<file path="src/rtl/id_ex_stage.sv">
// id_ex_stage: decode/execute pipeline register for the 16-bit core.
// Captures register-file operands and decoded fields for the execute stage,
// inserts bubbles on load-use hazards and branch flushes, and honours a
// downstream hold.
// Optional feature macro: LOADUSE_EN enables load-use hazard detection.
// Without it the hazard logic is absent and the stall comes only from ex_hold.
module id_ex_stage (
   input  logic        clk,
   input  logic        rst,
   input  logic        id_valid,
   input  logic [15:0] id_pc,
   input  logic [3:0]  id_opcode,
   input  logic [3:0]  id_src1,
   input  logic [3:0]  id_src2,
   input  logic [3:0]  id_dst,
   input  logic        id_uses_src1,
   input  logic        id_uses_src2,
   input  logic [15:0] id_data1,
   input  logic [15:0] id_data2,
   input  logic [15:0] id_imm,
   input  logic        id_reg_write,
   input  logic        id_mem_read,
   input  logic        id_mem_write,
   input  logic        flush,
   input  logic        ex_hold,
   output logic        id_stall,
   output logic        ex_valid,
   output logic [15:0] ex_pc,
   output logic [3:0]  ex_opcode,
   output logic [3:0]  ex_src1,
   output logic [3:0]  ex_src2,
   output logic [3:0]  ex_dst,
   output logic [15:0] ex_data1,
   output logic [15:0] ex_data2,
   output logic [15:0] ex_imm,
   output logic        ex_reg_write,
   output logic        ex_mem_read,
   output logic        ex_mem_write
);

   logic loadUse;
   logic insertBubble;

`ifdef LOADUSE_EN
   logic src1Hit;
   logic src2Hit;

   // A load in EX whose destination is read by the instruction in ID; R0 never hazards
   always_comb begin
      src1Hit = id_uses_src1 && (id_src1 == ex_dst);
      src2Hit = id_uses_src2 && (id_src2 == ex_dst);
      loadUse = ex_valid && ex_mem_read && (ex_dst != 4'd0) && id_valid
                && (src1Hit || src2Hit);
   end
`else
   assign loadUse = 1'b0;
`endif

   // A flush discards the upstream wrong-path instruction, so it never stalls
   assign id_stall     = !flush && (ex_hold || loadUse);
   assign insertBubble = flush || (!ex_hold && loadUse);

   // Validity and control bits: cleared on any bubble so the valid/control invariant holds
   always_ff @(posedge clk or negedge rst) begin
      if (!rst) begin
         ex_valid     <= 1'b0;
         ex_reg_write <= 1'b0;
         ex_mem_read  <= 1'b0;
         ex_mem_write <= 1'b0;
      end else if (insertBubble) begin
         ex_valid     <= 1'b0;
         ex_reg_write <= 1'b0;
         ex_mem_read  <= 1'b0;
         ex_mem_write <= 1'b0;
      end else if (!ex_hold) begin
         ex_valid     <= id_valid;
         ex_reg_write <= id_reg_write && id_valid && (id_dst != 4'd0);
         ex_mem_read  <= id_mem_read && id_valid;
         ex_mem_write <= id_mem_write && id_valid;
      end
   end

   // Payload fields: loaded only on a real capture, retained through holds and bubbles
   always_ff @(posedge clk or negedge rst) begin
      if (!rst) begin
         ex_pc     <= '0;
         ex_opcode <= '0;
         ex_src1   <= '0;
         ex_src2   <= '0;
         ex_dst    <= '0;
         ex_data1  <= '0;
         ex_data2  <= '0;
         ex_imm    <= '0;
      end else if (!insertBubble && !ex_hold) begin
         ex_pc     <= id_pc;
         ex_opcode <= id_opcode;
         ex_src1   <= id_src1;
         ex_src2   <= id_src2;
         ex_dst    <= id_dst;
         ex_data1  <= id_data1;
         ex_data2  <= id_data2;
         ex_imm    <= id_imm;
      end
   end

endmodule
</file>
<file path="config.mk">
export PLATFORM = asap7
export DESIGN_NAME = id_ex_stage
export DESIGN_NICKNAME = d
export VERILOG_FILES = /design/src/rtl/id_ex_stage.sv
export SDC_FILE = /design/constraint.sdc
export NUM_CORES = 1
export LEC_CHECK = 0
export BUFFER_PORTS_ARGS = -buffer_cell BUFx2_ASAP7_75t_R
export CORE_MARGIN = 1
export CORE_UTILIZATION = 30
export CORNER = BC
export DETAILED_ROUTE_END_ITERATION = 12
export GPL_TIMING_DRIVEN = 0
export HOLD_SLACK_MARGIN = 6.0
export PLACE_DENSITY_LB_ADDON = 0.05
export SETUP_SLACK_MARGIN = 30.0
export SLEW_MARGIN = 5
export SYNTH_ARGS = -nofsm -noshare
export SYNTH_HDL_FRONTEND = slang
export SYNTH_SLANG_ARGS = --single-unit
</file>
<file path="constraint.sdc">
# times in ps, capacitances in fF
create_clock -name clk -period 310 [get_ports clk]
set_clock_uncertainty 5 [all_clocks]
set_input_delay 0 -clock clk [delete_from_list [all_inputs] [get_ports clk]]
set_output_delay 0 -clock clk [all_outputs]
set_load 0.5 [all_outputs]
</file>
## Word-level counts from Yosys, hierarchy flattened

Cells that the tools add are included.

- $lt $le $gt $ge: 0
- Reduce and logical (&&, ||, !) cells: 9
- Mux-type cells: 8
- Bitwise operators: 0
- Shift operators: 0
- Equality and inequality tests: 1
- Add/sub/neg operators: 0
- Divide/modulo/power cells: 0
- $mul: 0

Operators with widths:

| cell | number |
|---|---|
| two-way mux 1 bit | 8 |
| logical AND 1 bit | 6 |
| nonzero test 4 bit | 1 |
| zero test 1 bit | 2 |
| != test 2 bit, second input constant | 1 |

- Bits of input ports: 90
- RAM bits: 0
- ROM bits: 0
- Register bits after elaboration: 84
- Logic and storage cells: 30
- Bits in latches: 0
- Memories: 0

## Logic depth before layout (Yosys ltp)

Gate-level depths: netlist (run 1).

- Depth in word-level cells: 4
- Gate-level depth with buffers: 6
- Gate-level depth less buffers: 3

## Worst setup path after synthesis (run 1)

No wires, ideal clock.

- Kind: input to register
- Start point: input port ex_hold
- End point: register ex_data1[0]
- Arrival time: 82.7 ps
- Setup slack: 207.5 ps
- Path buffers: 3
- Stages on the path: 5
- Path through: BUFx3 > NOR2x2 > BUFx6f > BUFx2 > AO21x1

- Longest elaborated chain between the ends: 2

Ends and longest elaborated chain:

| what | line | RTL |
|---|---|---|
| from (decl) | 25 | `input logic ex_hold,` |
| zero test 1 bit | 94 | `end else if (!insertBubble && !ex_hold) begin` |
| logical AND 1 bit | 94 |  |
| to (signal assigned) | 100 | `ex_data1 <= id_data1;` |
| to (decl) | 33 | `output logic [15:0] ex_data1,` |

No other way between the ends.
A chain may end at the register's enable or synchronous reset.

## Worst setup path after layout (run 1)

- Start point: register ex_imm[9]
- End point: output port ex_imm[9]

RTL lines:

| what | line | RTL |
|---|---|---|
| from (decl) | 35 | `output logic [15:0] ex_imm,` |
| from (signal assigned) | 102 | `ex_imm <= id_imm;` |

No word-level cell between the ends.

==> results.txt, run 1 <==
crit path max-delay cell type = DFFASRHQNx1
RePlAce Congestion = 0.554
Die Span Y = 15.2 um
fraction of layout cells with a size suffix above 1 = 56.2%
placed inst area = 71.4 um^2
Post-route DRC = 0
Vias = 5276
max-slew violations = 0
Crit Path Max Fanout = 2
Avg Inst Size Synth = 0.145 um^2
Tmin final = 124 ps
CP Launch Type = register
post-synthesis cell area = 52.5 um^2
FFs w/ async S/R, synth = 100%
Yosys warnings = 1
Seq cells post-synth = 84
placed insts = 713
antenna fix cells = 0
core area = 171 um^2
TritonRoute pass-1 iters = 4
Post-synth top cells = INVx1, DFFASRHQNx1, AO21x1
setup violators final = 0
Syn Inst Count = 363
launch point of the worst path = ex_imm[9]
Final Instance Area = 97.4 um^2
Die X = 15.2 um
RSZ-0062 raised after global routing = false
Clk pin slew, worst setup/hold paths = 18 ps
Setup TNS Final = 0 ps
CP max stage delay = 47 ps
clock tree buffer depth = 2
Post-DP HPWL = 944 um
Final nets = 1043
Hold Startpoint = ex_hold
pwr/cell area = 10800 mW/mm^2
outcome = complete, but fails checks
peak supply drop = 2.99 mV
final wirelength = 1480 um
first-pass GRT wire length = 2140 um
GRT Util Overall = 7.27%
First DRT Iteration DRCs = 143
DR WL/cell = 1.41 um
die footprint = 232 um^2
max-capacitance violation count = 0
IO Pins = 175
number of global-route vias before repair = 4732
clk sink count = 84
clk root buf = BUFx4
Hold Crit Class = in -> reg
total global routing overflow = 0
Leak Pwr = 44.7 nW
capturing element type of the critical path = primary output
row count = 48
count of final hold-check violations = 53
failing checks = hold timing
Required @ worst endpoint = 305 ps
TritonCTS buffer count = 9
FF-to-FF Start = ex_mem_read
Final period util = 39.8%
Hold Slack = -10.8 ps
worst slew pin tran = 73.6 ps
CTS tree = built
Slew headroom = 77.0%
Initial Utilization = 30.7%
Worst Path Buf+Inv = 2
top_reg_cell synth = DFFASRHQNx1
largest net degree at the start of global routing = 85
CTS H-tree lvls = 3
Netlist cell types = 14
final core utilization = 57.0%
number of I/O port buffers = 171
Area contributors post-synth = DFFASRHQNx1, AO21x1, NOR2x1
fin cells = 1053
count leader, synth = INVx1
dominant cell type by area after synthesis = DFFASRHQNx1
CP Data Arrival Time = 119 ps
Seq/Total Area, Yosys = 60.7%
crit path kind = reg -> out
latest clock arrival within the worst-skew pair = 46 ps
CP Cell Sequence = INVx1, BUFx2
fmax = 8100 MHz
P&R area growth vs syn = 85.6%
Top Family by Delay on Critical Path = flip-flops
post-route ant nets = 0
Via-to-Cell Ratio = 5.01
top cell type's share of synthesized area = 60.7%
[layout by cell type, fill, tap and decap left out, types with 3 or more instances in the layout]
cell         instances
DFFASRHQNx1         84
AO21x1              81
NOR2x1              80
INVx1               86
TIEHIx1             84
AND2x2               5
OA21x2               3
BUFx2              512
BUFx4                9
BUFx12               3
[per-stage QoR]
stage	setup slack [ps]	total power, W
6_report	186	0.00106
5_1_grt	179	0.00110
4_1_cts	183	0.00100
3_5_place_dp	189	0.000663
3_3_place_gp	190	0.000663
2_1_floorplan	208	0.000553
[tightest hold or removal path, delay by kind of cell]
kind	cells	cell delay (ps)
compound gates	1	15
buf+inv	2	25
simple gates	1	14
[what timing repair did]
| item | CTS | global route |
|---|---|---|
| hold buffers | 147 | 176 |
| endpoints found under the hold margin | 84 | 138 |
| gates resized for setup | 0 | 0 |
| setup buffers | 0 | 0 |
[metal layers]
metal  routed length [um]  track usage, %
M2                    557            15.1
M3                    686            13.6
M4                    142            3.30
M5                     97            4.02
M6                      0               0
M7                      0               0
[state kept, by name, indices dropped and copies added, names as in the netlist]
| register | count |
|---|---|
| ex_mem_read | 1 |
| ex_src2 | 4 |
| ex_dst | 4 |
| ex_opcode | 4 |
| ex_valid | 1 |
| ex_reg_write | 1 |
| ex_imm | 16 |
| ex_data1 | 16 |
| ex_data2 | 16 |
| ex_mem_write | 1 |
| ex_src1 | 4 |
| ex_pc | 16 |
[path summary, 6_finish.rpt]
check	to	slack, ps	cells after the start
worst max-delay path	ex_imm[9]	186	2
worst min-delay path	ex_mem_read	-11	4
worst max register to register	ex_mem_read	202	4
worst min register to register	ex_reg_write	55	3
max in group asynchronous	ex_dst[0]	203	8
min in group asynchronous	ex_opcode[2]	11	6
[where the power goes]
group | internal, W | switching (W) | leakage (nW)
combinational | 0.000223 | 0.000131 | 33.6
sequential | 0.000385 | 0.0000390 | 9.61
clock | 0.000147 | 0.000131 | 1.50
total | 0.000754 | 0.000301 | 44.7
[layout make-up]
type,count,area [um^2]
sequential,84,31.8
multi-input combinational,174,15.4
timing repair buffer,496,36.7
buffer,18,1.47
inverter,86,3.76
tie,84,3.67
fill,990,73.4
tap,96,2.80
clock buffer,15,1.84
[cell families after synthesis]
| group | Yosys count | share of synthesized area [%] |
|---|---|---|
| other cells | 1 | 0.0834 |
| flops | 84 | 60.7 |
| compound gates | 84 | 14.1 |
| simple gates | 90 | 15.2 |
| buf+inv | 104 | 9.97 |
(Power assumes the default switching activity.)
==> run 2: changes to the inputs <==
- ABC_AREA: unset -> 1
- clock period: 310 -> 120 ps (I/O delays scaled with it)
==> run 2 against run 1 <==
  * The run ends with hold timing, setup timing unresolved
  * Global-route usage hardly changed
  * Register-to-register slack worse by 190 ps
  * Non-clock buffer count is 121 higher
  * Sequential share of layout area is 4.2 points lower
  * Die area is 4.9% higher
  * Critical path depth stayed put
  * Critical path type unchanged
  * Largest cell class unchanged
==> results.txt, run 2 <==
Overall Power = 0.00297 W (was 0.00106 W)
Slew headroom = 77.4% (was 77.0%)
core area = 183 um^2 (was 171 um^2)
CTS tree = built (unchanged)
fraction of layout cells with a size suffix above 1 = 68.3% (was 56.2%)
TritonCTS buffer count = 9 (unchanged)
Clk pin slew, worst setup/hold paths = 20 ps (was 18 ps)
Vias = 5885 (was 5276)
number of I/O port buffers = 172 (was 171)
outcome = complete, but fails checks (unchanged)
IO Pins = 175 (unchanged)
M3 routed WL = 821 um (was 686 um)
crit path kind = reg -> out (unchanged)
capturing element type of the critical path = primary output (unchanged)
Crit Path Max Fanout = 2 (unchanged)
clk root buf = BUFx4 (unchanged)
top cell type's share of synthesized area = 57.4% (was 60.7%)
Avg Inst Size Synth = 0.153 um^2 (was 0.145 um^2)
worst slew pin tran = 72.4 ps (was 73.6 ps)
Post-route DRC = 0 (unchanged)
Post-synth top cells = INVx1, DFFASRHQNx1, NOR2x1 (was INVx1, DFFASRHQNx1, AO21x1)
Seq cells post-synth = 84 (unchanged)
Final nets = 1164 (was 1043)
Initial Utilization = 30.3% (was 30.7%)
clock tree buffer depth = 2 (unchanged)
total global routing overflow = 0 (unchanged)
peak supply drop = 7.51 mV (was 2.99 mV)
top_reg_cell synth = DFFASRHQNx1 (unchanged)
GRT Util Overall = 7.29% (was 7.27%)
final core utilization = 61.1% (was 57.0%)
Yosys warnings = 1 (unchanged)
latest clock arrival within the worst-skew pair = 48 ps (was 46 ps)
clk sink count = 84 (unchanged)
Top Family by Delay on Critical Path = flip-flops (unchanged)
Via-to-Cell Ratio = 4.99 (was 5.01)
largest net degree at the start of global routing = 85 (unchanged)
count leader, synth = INVx1 (unchanged)
M4 WL = 146 um (was 142 um)
Die Span Y = 15.6 um (was 15.2 um)
dominant cell type by area after synthesis = DFFASRHQNx1 (unchanged)
Syn Inst Count = 362 (was 363)
Leak Pwr = 57.8 nW (was 44.7 nW)
post-route ant nets = 0 (unchanged)
number of global-route vias before repair = 5184 (was 4732)
RSZ-0062 raised after global routing = true (was false)
Setup TNS Final = -44.1 ps (was 0 ps)
Final Instance Area = 112 um^2 (was 97.4 um^2)
RePlAce Congestion = 0.553 (was 0.554)
setup violators final = 37 (was 0)
Seq/Total Area, Yosys = 57.4% (was 60.7%)
Hold Crit Class = in -> reg (unchanged)
post-synthesis cell area = 55.4 um^2 (was 52.5 um^2)
CP Cell Sequence = INVx1, BUFx3 (was INVx1, BUFx2)
TritonRoute pass-1 iters = 3 (was 4)
Worst Path Buf+Inv = 2 (unchanged)
count of final hold-check violations = 20 (was 53)
fmax = 8090 MHz
Post-DP HPWL = 951 um (was 944 um)
CP Data Arrival Time = 119 ps (about the same)
max-slew violations = 0 (unchanged)
Tmin final = 124 ps
row count = 50 (was 48)
FFs w/ async S/R, synth = 100% (unchanged)
most common library cell in the layout ignoring fill and taps = BUFx2 (unchanged)
die footprint = 243 um^2 (was 232 um^2)
pwr/cell area = 26500 mW/mm^2 (was 10800 mW/mm^2)
Area contributors post-synth = DFFASRHQNx1, AO21x2, NOR2x1 (was DFFASRHQNx1, AO21x1, NOR2x1)
placed inst area = 74.5 um^2 (was 71.4 um^2)
CP max stage delay = 48 ps (was 47 ps)
Required @ worst endpoint = 115 ps (was 305 ps)
P&R area growth vs syn = 102% (was 85.6%)
Die X = 15.6 um (was 15.2 um)
highest-count cells in the layout ignoring fill and taps = BUFx2, BUFx3, INVx1 (was BUFx2, INVx1, DFFASRHQNx1, TIEHIx1, AO21x1)
CTS H-tree lvls = 3 (unchanged)
crit path max-delay cell type = DFFASRHQNx1 (unchanged)
first-pass GRT wire length = 2310 um (was 2140 um)
DR WL/cell = 1.42 um (was 1.41 um)
Hold Slack = -15.0 ps (was -10.8 ps)
Final period util = 103%
failing checks = hold timing, setup timing (was hold timing)
max-capacitance violation count = 0 (unchanged)
First DRT Iteration DRCs = 79 (was 143)
uppermost routed layer = M5 (unchanged)
Netlist cell types = 14 (unchanged)
Final WS setup = -3.61 ps (was 186 ps)
CP Launch Type = register (unchanged)
final wirelength = 1670 um (was 1480 um)
antenna fix cells = 0 (unchanged)
M2 WL = 620 um (was 557 um)
run 2: changes by cell type after synthesis, moves of 2 or more:
cell     delta
AND2x2      -4
INVx1       +2
AO21x2     +80
AO21x1     -81
BUFx2      -15
BUFx3       +7
OAI22x1     +2
OA21x2      -3
OAI21x1     +2
BUFx6f      -2
BUFx12f     +9
NAND2x2     +2
NOR2x1      +2
AND3x1      -2
run 2: path summary, 6_finish.rpt:
check / start / to / slack [ps] / depth (start not counted)
worst max-delay path: ex_pc[8] / ex_pc[8] / -4 / 2
worst min-delay path: id_src1[1] / ex_src1[1] / -15 / 4
worst max register to register: ex_data1[4] / ex_data1[4] / 10 / 4
worst min register to register: ex_valid / ex_valid / 44 / 2
max in group asynchronous: rst / ex_imm[5] / 37 / 7
min in group asynchronous: rst / ex_src1[2] / 9 / 6
run 2: kinds of logic (layout without fill, tap and decap cells):
family | Yosys count | after routing | share of synthesized area, %
AOI/OAI and AO/OA | 84 | 84 | 15.7
buffers and inverters | 105 | 739 | 12.5
and+or+nand+nor | 88 | 88 | 14.3
DFF | 84 | 84 | 57.4
other | 1 | 84 | 0.0789
run 2: layout make-up:
class	instances	area, um^2
clock inverter	3	0.233
multi-input combinational	172	16.7
buffer	17	3.06
clock buffer	13	1.47
timing repair buffer	618	48.1
tie	84	3.67
sequential	84	31.8
fill	977	71.1
tap	100	2.92
inverter	88	3.86
run 2: layer usage:
layer | vias to the layer above | global-route usage, %
M1 | 2410 | -
M2 | 3055 | 15.8
M3 | 322 | 14.0
M4 | 98 | 3.03
M5 | 0 | 3.20
M6 | 0 | 0
M7 | - | 0
run 2: report_power, final:
part,total [W],internal [W],switching (W)
sequential,0.00108,0.000992,0.0000835
combinational,0.00121,0.000807,0.000405
clock,0.000681,0.000308,0.000373
total,0.00297,0.00211,0.000862
run 2: per-stage QoR:
stage | setup slack [ps] | instances
global placement | -0.364 | 717
floorplan | 33.7 | 445
global route | -10.5 | 1179
detailed placement | 0.215 | 717
finish | -3.61 | 1179
CTS | -7.20 | 956
run 2: timing repair:
action                                  4_1_cts  5_1_grt
hold endpoints to repair                     84      168
pin swaps                                     1        0
resized for setup                            86        1
endpoints found under the setup margin       84      145
hold buffers                                160      197
setup buffers                                63       24
run 2: tightest hold or removal path, delay by kind of cell:
family	cells	cell delay [ps]
compound gates	1	16
buf+inv	3	34
